<file path="src/rtl/counter_pkg.sv">
// Shared constants and types for the up/down counter slice.
package counter_pkg;

  // Default counter width in bits.
  localparam int WIDTH_DEFAULT = 8;

  // Counting direction, matching the encoding of the 'up' input.
  typedef enum logic {
    DIR_DOWN = 1'b0,
    DIR_UP   = 1'b1
  } dir_e;

endpackage : counter_pkg

</file>
<file path="src/rtl/addsub_n.sv">
// WIDTH-bit increment/decrement datapath built as a ripple of full_adder cells.
// Increment adds 1; decrement adds all-ones (two's-complement -1). The
// carry out of the top cell is exposed so the caller can detect boundaries.
module addsub_n
  import counter_pkg::*;
#(
  parameter int WIDTH = WIDTH_DEFAULT
) (
  input  logic [WIDTH-1:0] a,
  input  dir_e             dir,
  output logic [WIDTH-1:0] sum,
  output logic             carry_out
);

  logic [WIDTH-1:0] operand_s;
  logic [WIDTH:0]   carry_s;

  // Select the addend: +1 when counting up, all-ones when counting down.
  always_comb begin
    operand_s = {WIDTH{1'b1}};
    if (dir == DIR_UP) begin
      operand_s = {{(WIDTH-1){1'b0}}, 1'b1};
    end else begin
      operand_s = {WIDTH{1'b1}};
    end
  end

  assign carry_s[0] = 1'b0;

  for (genvar i = 0; i < WIDTH; i++) begin : g_ripple
    full_adder u_fa (
      .a    (a[i]),
      .b    (operand_s[i]),
      .cin  (carry_s[i]),
      .s    (sum[i]),
      .cout (carry_s[i+1])
    );
  end

  assign carry_out = carry_s[WIDTH];

endmodule : addsub_n

</file>
<file path="src/rtl/full_adder.sv">
// One-bit full adder cell used to build ripple datapaths.
module full_adder (
  input  logic a,
  input  logic b,
  input  logic cin,
  output logic s,
  output logic cout
);

  assign s    = a ^ b ^ cin;
  assign cout = (a & b) | (a & cin) | (b & cin);

endmodule : full_adder

</file>
<file path="src/rtl/updown_counter_n.sv">
// Loadable WIDTH-bit up/down counter with a registered boundary pulse.
// Optional feature macro: COUNTER_SAT_EN -- when defined the count saturates
// at 0 / max instead of wrapping, and wrap pulses on every enabled step
// attempted at a boundary.
module updown_counter_n
  import counter_pkg::*;
#(
  parameter int WIDTH = WIDTH_DEFAULT
) (
  input  logic             clk,
  input  logic             rst,
  input  logic             en,
  input  logic             load,
  input  logic             up,
  input  logic [WIDTH-1:0] din,
  output logic [WIDTH-1:0] q,
  output logic             wrap,
  output logic             zero
);

  logic [WIDTH-1:0] q_r;
  logic             wrap_r;
  logic [WIDTH-1:0] sum_s;
  logic             carry_s;
  logic             boundary_s;
  logic [WIDTH-1:0] q_next_s;
  dir_e             dir_s;

  assign dir_s = dir_e'(up);

  addsub_n #(
    .WIDTH (WIDTH)
  ) u_addsub (
    .a         (q_r),
    .dir       (dir_s),
    .sum       (sum_s),
    .carry_out (carry_s)
  );

  // Boundary from the adder carry: a carry going up is overflow, a missing
  // carry going down (adding all-ones to zero) is underflow.
  always_comb begin
    boundary_s = 1'b0;
    if (dir_s == DIR_UP) begin
      boundary_s = carry_s;
    end else begin
      boundary_s = ~carry_s;
    end
  end

  // Next count for an enabled step: modulo result, or held value at a boundary when saturating.
  always_comb begin
    q_next_s = sum_s;
`ifdef COUNTER_SAT_EN
    if (boundary_s) begin
      q_next_s = q_r;
    end else begin
      q_next_s = sum_s;
    end
`else
    q_next_s = sum_s;
`endif
  end

  // Count and boundary-pulse registers; load has priority over enable.
  always_ff @(posedge clk or posedge rst) begin
    if (rst) begin
      q_r    <= {WIDTH{1'b0}};
      wrap_r <= 1'b0;
    end else if (load) begin
      q_r    <= din;
      wrap_r <= 1'b0;
    end else if (en) begin
      q_r    <= q_next_s;
      wrap_r <= boundary_s;
    end else begin
      q_r    <= q_r;
      wrap_r <= 1'b0;
    end
  end

  assign q    = q_r;
  assign wrap = wrap_r;
  assign zero = (q_r == {WIDTH{1'b0}});

endmodule : updown_counter_n

</file>
<file path="config.mk">
export PLATFORM = ihp-sg13g2
export DESIGN_NAME = updown_counter_n
export DESIGN_NICKNAME = d
export VERILOG_FILES = /design/src/rtl/counter_pkg.sv /design/src/rtl/addsub_n.sv /design/src/rtl/full_adder.sv /design/src/rtl/updown_counter_n.sv
export SDC_FILE = /design/constraint.sdc
export NUM_CORES = 1
export LEC_CHECK = 0
export ABC_AREA = 1
export BUFFER_PORTS_ARGS = -buffer_cell sg13g2_buf_1
export CELL_PAD_IN_SITES_DETAIL_PLACEMENT = 0
export CELL_PAD_IN_SITES_GLOBAL_PLACEMENT = 1
export CORE_AREA = 17 17 87 90
export DETAILED_ROUTE_END_ITERATION = 10
export DIE_AREA = 0 0 104 107
export PLACE_DENSITY = 0.62
export SKIP_CTS_REPAIR_TIMING = 1
export SLEW_MARGIN = 20
export SYNTH_ARGS = -nofsm -noshare
export SYNTH_HDL_FRONTEND = slang
export SYNTH_HIERARCHICAL = 1
export SYNTH_SLANG_ARGS = --single-unit
export TNS_END_PERCENT = 20
</file>
<file path="constraint.sdc">
create_clock -name clk -period 2.97 [get_ports clk]
set_clock_uncertainty 0.15 [all_clocks]
set_input_delay 0.1485 -clock clk [delete_from_list [all_inputs] [get_ports clk]]
set_output_delay 0.1485 -clock clk [all_outputs]
set_load 0.03 [all_outputs]
</file>
==> impl_metrics.tcl, run 1 <==
set metrics [dict create \
    status "completed" \
    critPathArrivalTime_ps 2610 \
    slew_viol_final 0 \
    clock_tree.root_cell "sg13g2_buf_4" \
    metal2_length_mm 1.67 \
    coreArea_mm2 0.00474 \
    dpl.cell_count 144 \
    synth_sequential_area_ratio_pct 31.2 \
    share_of_the_synthesized_area_in_the_top_cell_type_pct 31.2 \
    buffer_ports.inserted 22 \
    stdcell_count 148 \
    io-pin-count 23 \
    routed_wirelength_mm 2.92 \
    synth.most_common_cell "sg13g2_nand2_1" \
    grt.overflow.total 0 \
    ys_ff_latch 9 \
    synth.area.top_cells "sg13g2_dfrbpq_1 (31%), sg13g2_nand2_1 (22%), sg13g2_nand3_1 (10%), sg13g2_xnor2_1 (8.2%), sg13g2_nor2b_1 (6.4%)" \
    synth_area_per_cell_um2 12.2 \
    max_cap_violations 0 \
    n_fill_cell 355 \
    number_of_sinks_handled_by_clock_tree_synthesis 9 \
    vias 746 \
    critPathKind "reg -> reg" \
    wire_length_of_the_first_global_routing_pass_mm 4.65 \
    drcViolationCount 0 \
    postSynth.topFlopCell "sg13g2_dfrbpq_1" \
    worst_ep_required_time_ps 2870 \
    critical_path.max_fanout 6 \
    cell_area_after_synthesis_mm2 0.00141 \
    power-per-cell-area_mw_per_mm2 225 \
    avgRoutedWirePerCell_um 19.7 \
    worst_slew_margin_rel_pct 92.4 \
    clock_pin_slew_on_the_worst_setup_and_hold_paths_ps 40 \
    hp-class "in -> reg" \
    cp_num_buf_inv 0 \
    antenna_cells 0 \
    max_clock_freq_ghz 0.370 \
    nNetsFinal 162 \
    groute.usage.overall_pct 3.76 \
    metal3WireLength_mm 1.23 \
    floorplan.initialDensity_pct 29.8 \
    layout_min_cycle_time_ps 2700 \
    launch_instance_of_the_worst_min_delay_path "din[5]" \
    min_period_over_period_pct 91.1 \
    synth_largest_area_cell "sg13g2_dfrbpq_1" \
    number_of_max_fanout_violations_in_the_final_report 0 \
    multi_input_comb_area_um2 873 \
    timing.hold.ws_ps 24.1 \
    p_leak_nw 194 \
    metal4_length_um 15 \
    tns_ps 0 \
    tightestPinTransition_ps 192 \
    number_of_detailed_route_iterations_in_the_first_pass 4 \
    path_delay_family "simple AND/OR/NAND/NOR gates" \
    rr_startpoint "q[0]" \
    cts_tree "built" \
    ir_worst_vdd_uv 2320 \
    power_mw 0.364 \
    count_of_endpoints_failing_setup_in_the_final_report 0 \
    detailed_router_s_first_iteration_violation_count 95 \
    cp-end-kind "register" \
    synthDistinctLibCells 17 \
    numCtsBuffers 3 \
    grt_antenna_before_repair 0 \
    grt_start_max_net_pins 9 \
    number_of_warnings_issued_by_yosys 12 \
    die_height_um 107 \
    detail_route.vias_per_cell 5.04 \
    cp_cell_sequence "or2_1 -> nor2b_1 -> or2_1 -> nor2b_1 -> or2_1 -> nor2b_1 -> or2_1 -> nor2b_2 -> or2_1 -> nor2b_1 -> or2_1 -> nor2b_2 -> or2_1 -> nor2b_1 -> or2_1 -> nor2b_1 -> nor2b_1 -> nor3_1" \
    die_w_um 104 \
    worst_skew_pair.late_latency_ps 170 \
    layout-area-overhead-vs-synth_pct 14.5 \
    cts_htree_levels 1 \
    dp.final_hpwl_mm 2.35 \
    cpMaxStageDelayCell "sg13g2_dfrbpq_1" \
    syn-instance-count 116 \
    area_of_the_die_mm2 0.0111 \
    vias_in_the_first_global_route 766 \
    ant_nets 0 \
    hold_violations 0 \
    row_count 18 \
    gp_routability_congestion 0.478 \
    startpoint_type "register" \
    drive_above_1_share_pct 5.41 \
    cp-startpoint "q[0]" \
    rsz0062_at_grt "false" \
    synth_top_cells_by_count "sg13g2_nand2_1 (43), sg13g2_nand3_1 (16), sg13g2_nor2b_1 (10)" \
    critical_path.max_stage_delay_ps 240 \
    worst_path_most_repeated_cell "sg13g2_or2_1" \
    seq_area_um2 441 \
    clockBufferDepth 2 \
    tapCellCount 0 \
]
[registers in the layout (all words and copies together), names as in the netlist]
signal and flops:
wrap 1, q 8
[cells by family (layout without fill, tap and decap cells)]
family | count (synthesis) | count (layout) | synth area share, %
simple gates | 84 | 84 | 47.9
flops | 9 | 9 | 31.2
compound gates | 8 | 8 | 5.13
xor+xnor | 8 | 8 | 8.22
buf+inv | 5 | 34 | 6.55
other cells | 2 | 5 | 1.03
[power by group]
part / total [mW] / switching [mW] / internal, mW
Sequential: 0.192 / 0.0129 / 0.179
Combinational: 0.105 / 0.0593 / 0.0458
Clock: 0.0662 / 0.0280 / 0.0380
[placed cells by master, fill, tap and decap left out, types with 3 or more instances in the layout]
cell type and n:
sg13g2_nand2_1 43, sg13g2_buf_1 27, sg13g2_nand3_1 16, sg13g2_dfrbpq_1 9
sg13g2_nor2b_1 8, sg13g2_a21oi_1 8, sg13g2_or2_1 8, sg13g2_xnor2_1 8
sg13g2_nor2_1 5, sg13g2_buf_4 3, sg13g2_tielo 3
[worst reg2reg max path, delay by kind of cell, from the launching register on]
| kind | cells | stage delay [ps] |
|---|---|---|
| and+or+nand+nor | 18 | 2200 |
| DFF | 1 | 240 |
[routing by layer]
layer	vias to the layer above	track usage (%)	part of all wire, %
Metal1	436	-	-
Metal2	305	9.80	57
Metal3	5	5.82	42
Metal4	0	0	0.51
Metal5	-	0	0
[path summary, 6_finish.rpt]
check / to / cells past startpoint / slack (ps)
worst min register to register: q[1] / 2 / 220
worst min-delay path: q[5] / 3 / 20
min in group asynchronous: q[1] / 2 / 140
max in group asynchronous: wrap / 3 / 2320
worst max register to register: wrap / 18 / 270
worst max-delay path: wrap / 18 / 270
[layout make-up]
class / instances / area share, %
clock inverter: 1 / 0.336
inverter: 3 / 1.46
clock buffer: 3 / 2.69
sequential: 9 / 27.2
timing repair buffer: 27 / 12.1
multi-input combinational: 100 / 53.9
tie: 5 / 2.24
[stage by stage]
stage | cell area, µm² | util, % | setup slack [ps]
2_1_floorplan | 1440 | - | 355
3_3_place_gp | 1560 | 33.0 | 244
3_5_place_dp | 1560 | 33.0 | 161
4_1_cts | 1610 | 34.0 | 137
5_1_grt | 1620 | 34.2 | 23.9
6_report | 1620 | 34.2 | 265
Power figures use the tool's default switching activity.
==> run 2, diff against run 1 <==
--- a/config.mk
+++ b/config.mk
@@ -9,10 +9,10 @@
 export BUFFER_PORTS_ARGS = -buffer_cell sg13g2_buf_1
 export CELL_PAD_IN_SITES_DETAIL_PLACEMENT = 0
 export CELL_PAD_IN_SITES_GLOBAL_PLACEMENT = 1
-export CORE_AREA = 17 17 87 90
+export CORE_AREA = 25 25 88 91
 export DETAILED_ROUTE_END_ITERATION = 10
-export DIE_AREA = 0 0 104 107
-export PLACE_DENSITY = 0.62
+export DIE_AREA = 0 0 113 116
+export PLACE_DENSITY = 0.74
 export SKIP_CTS_REPAIR_TIMING = 1
 export SLEW_MARGIN = 20
 export SYNTH_ARGS = -nofsm -noshare
==> run 2 against run 1 <==
Cell area down 0.90%. Critical path type unchanged. Critical path depth unchanged. Global-route usage down 0.43 points. Worst hold slack worse by 10 ps. Sequential share of layout area up 0.36 points. Fmax down 0.20%. Die area up 18%. Worst setup slack worse by 5.4 ps. Combinational power about the same. Via count up 7.2%. Flip-flop and latch count unchanged.
==> impl_metrics.tcl, run 2 (synthesized netlist as in run 1, its figures left out) <==
set metrics [dict create \
    status "completed" \
    power.switching_fraction_pct 29.6 \
    dp.final_hpwl_mm 2.43 \
    mostFrequentLayoutCell "sg13g2_nand2_1" \
    worst_slew_margin_rel_pct 90.6 \
    drcViolationCount 0 \
    tns_ps 0 \
    slew_viol_final 0 \
    detail_route.vias_per_cell 5.41 \
    metal2_length_mm 1.68 \
    dpl.cell_count 144 \
    hp-class "in -> reg" \
    ant_nets 0 \
    seqPwrFrac_pct 55.0 \
    p_leak_nw 155 \
    max_clock_freq_ghz 0.369 \
    floorplan.initialDensity_pct 35.2 \
    regToRegEndpoint "wrap" \
    power-per-cell-area_mw_per_mm2 218 \
    antenna_cells 0 \
    drive_above_1_share_pct 6.08 \
    wire_length_of_the_first_global_routing_pass_mm 4.87 \
    number_of_max_fanout_violations_in_the_final_report 0 \
    grt.overflow.total 0 \
    critical_path.max_fanout 6 \
    critical_path.max_stage_delay_ps 230 \
    tapCellCount 0 \
    grt_util_metal3_pct 5.46 \
    critPathArrivalTime_ps 2610 \
    die_height_um 116 \
    path_delay_family "simple AND/OR/NAND/NOR gates" \
    pre_cts_slack_ps 205 \
    launch_instance_of_the_worst_min_delay_path "din[6]" \
    cpMaxStageDelayCell "sg13g2_dfrbpq_2" \
    coreArea_mm2 0.00401 \
    final_cell_mix "sg13g2_nand2_1 (43), sg13g2_buf_1 (27), sg13g2_nand3_1 (16)" \
    detailed_router_s_first_iteration_violation_count 40 \
    grt.busiest_layer "Metal2" \
    cp-end-kind "register" \
    worst_ep_required_time_ps 2870 \
    largest_register_ff_count 8 \
    die_w_um 113 \
    area_of_the_die_mm2 0.0131 \
    nNetsFinal 162 \
    power_frac_comb_pct 30.5 \
    tightestPinTransition_ps 236 \
    grt_start_max_net_pins 9 \
    hold_end "q[6]" \
    p_int_mw 0.246 \
    p_switching_mw 0.104 \
    post-route-worst-setup-slack_ps 260 \
    row_count 17 \
    vias_in_the_first_global_route 764 \
    metal4_length_um 144 \
    clockBufferDepth 2 \
    cp_num_buf_inv 0 \
    gp_routability_congestion 0.485 \
    number_of_detailed_route_iterations_in_the_first_pass 4 \
    avgRoutedWirePerCell_um 21.4 \
    n_fill_cell 268 \
    max_cap_violations 0 \
    min_period_over_period_pct 91.3 \
    number_of_sinks_handled_by_clock_tree_synthesis 9 \
    cts_tree "built" \
    metal3WireLength_mm 1.34 \
    layout-area-overhead-vs-synth_pct 13.5 \
    groute.usage.overall_pct 3.33 \
    timing.hold.ws_ps 13.9 \
    grt_antenna_before_repair 0 \
    r2r_setup_slack_ps 260 \
    buffer_ports.inserted 22 \
    io-pin-count 23 \
    clock_tree.root_cell "sg13g2_buf_2" \
    vias 800 \
    power.clock.fraction_pct 14.5 \
    grt_use_metal4_pct 0.211 \
    reg2regPathDepth 18 \
    critPathKind "reg -> reg" \
    stdcell_count 148 \
    worst_path_most_repeated_cell "sg13g2_or2_1" \
    worst_skew_pair.late_latency_ps 160 \
    ir_worst_vdd_uv 1160 \
    power_mw 0.350 \
    startpoint_type "register" \
    gr-usage-metal2_pct 7.91 \
    numCtsBuffers 3 \
    hold_violations 0 \
    routed_wirelength_mm 3.17 \
    clock_pin_slew_on_the_worst_setup_and_hold_paths_ps 70 \
    count_of_endpoints_failing_setup_in_the_final_report 0 \
    layout_min_cycle_time_ps 2710 \
    rr_startpoint "q[0]" \
    holdPathStages 3 \
    cts_htree_levels 1 \
    cp_cell_sequence "or2_1 -> nor2b_1 -> or2_1 -> nor2b_1 -> or2_1 -> nor2b_2 -> or2_1 -> nor2b_1 -> or2_1 -> nor2b_1 -> or2_1 -> nor2b_1 -> or2_1 -> nor2b_2 -> or2_1 -> nor2b_1 -> nor2b_1 -> nor3_1" \
]
## run 2: worst max-delay path by stage
stage / depth (start not counted) / startpoint / to / slack, ps
CTS: 18 / q[0] / wrap / 160
finish: 18 / q[0] / wrap / 260
floorplan: 18 / q[0] / wrap / 350
detailed placement: 18 / q[0] / wrap / 200
global placement: 18 / q[0] / wrap / 320
global route: 18 / q[0] / wrap / -8
## run 2: worst reg2reg max path: cells and delay by family, from the launching register on
kind,cells,stage delay (ps)
flops,1,230
simple gates,18,2240
## run 2: power by group through the flow
stage	combinational, mW	sequential [mW]	clock [mW]
final	0.107	0.192	0.0508
after global routing	0.120	0.194	0.0589
after CTS	0.105	0.192	0.0524
after detailed placement	0.104	0.195	0
after global placement	0.103	0.193	0
after floorplan	0.0703	0.205	0
## run 2: metrics by stage
step	utilization [%]	instance area, µm²
floorplan	-	1440
global placement	39.0	1560
detailed placement	39.0	1560
CTS	39.8	1590
global route	40.0	1600
finish	40.0	1600
## run 2: per-layer routing
layer	part of all wire, %	up-vias
Metal2	53	334
Metal1	-	434
Metal4	4.5	0
Metal5	0	-
Metal3	42	32
## run 2: area by class of cell
| class | instances | area, µm² | share of cell area [%] |
|---|---|---|---|
| Multi-Input combinational cell | 100 | 873 | 54.4 |
| Sequential cell | 9 | 443 | 27.6 |
| Timing Repair Buffer | 27 | 196 | 12.2 |
| Tie cell | 5 | 36.3 | 2.26 |
| Clock buffer | 3 | 27.2 | 1.70 |
| Inverter | 3 | 23.6 | 1.47 |
| Clock inverter | 1 | 5.44 | 0.339 |
==> run 3, diff against run 2 <==
--- a/config.mk
+++ b/config.mk
@@ -13,6 +13,7 @@
 export DETAILED_ROUTE_END_ITERATION = 10
 export DIE_AREA = 0 0 113 116
 export PLACE_DENSITY = 0.74
+export REMOVE_ABC_BUFFERS = 1
 export SKIP_CTS_REPAIR_TIMING = 1
 export SLEW_MARGIN = 20
 export SYNTH_ARGS = -nofsm -noshare
==> constraint.sdc (replaced) <==
create_clock -name clk -period 2.83 [get_ports clk]
set_clock_uncertainty 0.15 [all_clocks]
set_input_delay 0.1415 -clock clk [delete_from_list [all_inputs] [get_ports clk]]
set_output_delay 0.1415 -clock clk [all_outputs]
set_load 0.03 [all_outputs]
==> run 3 against run 2 <==
Die area unchanged. Worst setup slack improved by 17 ps. First-iteration DRC count increased by 33%. Critical endpoint unchanged.
==> impl_metrics.tcl, run 3 (synthesized netlist as in run 1, its figures left out) <==
set metrics [dict create \
    status "completed" \
    tns_ps 0 \
    timing.hold.ws_ps 14.8 \
    final_cell_mix "sg13g2_nand2_1 (43), sg13g2_buf_1 (27), sg13g2_nand3_1 (16)" \
    slew_viol_final 0 \
    io-pin-count 23 \
    rsz0062_at_grt "false" \
    vias 745 \
    count_of_endpoints_failing_setup_in_the_final_report 0 \
    routed_wirelength_mm 2.97 \
    hold_violations 0 \
    worst_slew_margin_rel_pct 91.8 \
    clockBufferDepth 2 \
    max_cap_violations 0 \
    tightestPinTransition_ps 205 \
    die_height_um 116 \
    coreArea_mm2 0.00401 \
    vias_in_the_first_global_route 776 \
    reg2regPathDepth 18 \
    numCtsBuffers 3 \
    number_of_max_fanout_violations_in_the_final_report 0 \
    clock_tree.root_cell "sg13g2_buf_2" \
    gp_routability_congestion 0.516 \
    die_w_um 113 \
    cts_tree "built" \
    wire_length_of_the_first_global_routing_pass_mm 4.77 \
    power-per-cell-area_mw_per_mm2 227 \
    number_of_sinks_handled_by_clock_tree_synthesis 9 \
    ant_nets 0 \
    mostFrequentLayoutCell "sg13g2_nand2_1" \
    clock_pin_slew_on_the_worst_setup_and_hold_paths_ps 60 \
    ir_worst_vdd_uv 2380 \
    groute.usage.overall_pct 3.26 \
    dp.final_hpwl_mm 2.41 \
    antenna_cells 0 \
    layout_min_cycle_time_ps 2550 \
    area_of_the_die_mm2 0.0131 \
    cts_htree_levels 1 \
    layout-area-overhead-vs-synth_pct 14.0 \
    grt_start_max_net_pins 9 \
    row_count 17 \
    min_period_over_period_pct 90.2 \
    hp-class "in -> reg" \
    p_leak_nw 152 \
    detailed_router_s_first_iteration_violation_count 53 \
    floorplan.initialDensity_pct 35.2 \
    nNetsFinal 162 \
    avgRoutedWirePerCell_um 20.1 \
    tapCellCount 0 \
    worst_skew_pair.late_latency_ps 160 \
    number_of_detailed_route_iterations_in_the_first_pass 4 \
    critPathKind "reg -> reg" \
    detail_route.vias_per_cell 5.03 \
    drcViolationCount 0 \
    critPathArrivalTime_ps 2450 \
    buffer_ports.inserted 22 \
    startpoint_type "register" \
    critical_path.max_fanout 6 \
    holdPathStages 3 \
    drive_above_1_share_pct 7.43 \
    largest_register_ff_count 8 \
    grt_antenna_before_repair 0 \
    grt.overflow.total 0 \
    power_mw 0.365 \
    max_clock_freq_ghz 0.392 \
    worst_ep_required_time_ps 2730 \
    cp-end-kind "register" \
]
## run 3: cell count changes in the layout (fill, tap and decap cells not counted)
cell / before / now
sg13g2_nor2b_1: 8 / 6
sg13g2_nor2b_2: 2 / 4
## run 3: where the power goes
| part | internal, mW | total, mW | switching, mW |
|---|---|---|---|
| clock | 0.0222 | 0.0515 | 0.0292 |
| combinational | 0.0496 | 0.112 | 0.0629 |
| sequential | 0.188 | 0.201 | 0.0132 |
## run 3: per-stage QoR
| step | setup WS, ps | instances | area, µm² | util (%) |
|---|---|---|---|---|
| after floorplan | 215 | 117 | 1370 | - |
| after global placement | 158 | 144 | 1560 | 39.0 |
| after detailed placement | 88.2 | 144 | 1560 | 39.0 |
| after CTS | 56.3 | 148 | 1590 | 39.8 |
| after global routing | 24.6 | 148 | 1610 | 40.2 |
| final | 276 | 148 | 1610 | 40.2 |
## run 3: area by class of cell
| cell class | instances | area (µm²) |
|---|---|---|
| clock inverters | 1 | 5.44 |
| flip-flops and latches | 9 | 443 |
| multi-input cells | 100 | 880 |
| repair buffers | 27 | 196 |
| fillers | 276 | 2400 |
| inverters | 3 | 23.6 |
| tie cells | 5 | 36.3 |
| clock buffers | 3 | 27.2 |
## run 3: worst max-delay path: stages (launching register included)
cell             delay (ps)
sg13g2_dfrbpq_2         220
sg13g2_or2_1             90
sg13g2_nor2b_1          140
sg13g2_or2_1            110
sg13g2_nor2b_2          120
sg13g2_or2_1            100
sg13g2_nor2b_1          160
sg13g2_or2_1            110
sg13g2_nor2b_1          150
sg13g2_or2_1            110
sg13g2_nor2b_2          130
sg13g2_or2_1            100
sg13g2_nor2b_2          130
sg13g2_or2_1            100
sg13g2_nor2b_2          130
sg13g2_or2_1            100
sg13g2_nor2b_1          120
sg13g2_nor2b_1          120
sg13g2_nor3_1            40
## run 3: worst paths after layout
path | startpoint | end | slack [ps]
min in group asynchronous | rst | q[3] | 130
max in group asynchronous | rst | wrap | 2180
max | q[0] | wrap | 280
min reg2reg | q[0] | q[0] | 210
min | din[6] | q[6] | 10
max reg2reg | q[0] | wrap | 280
## run 3: per-layer routing
layer	wire [µm]	part of all wire (%)	global-route usage [%]	vias up
Metal1	-	-	-	440
Metal2	1600	54	8.05	284
Metal3	1270	43	5.26	21
Metal4	99	3.3	0	0
Metal5	0	0	0	-
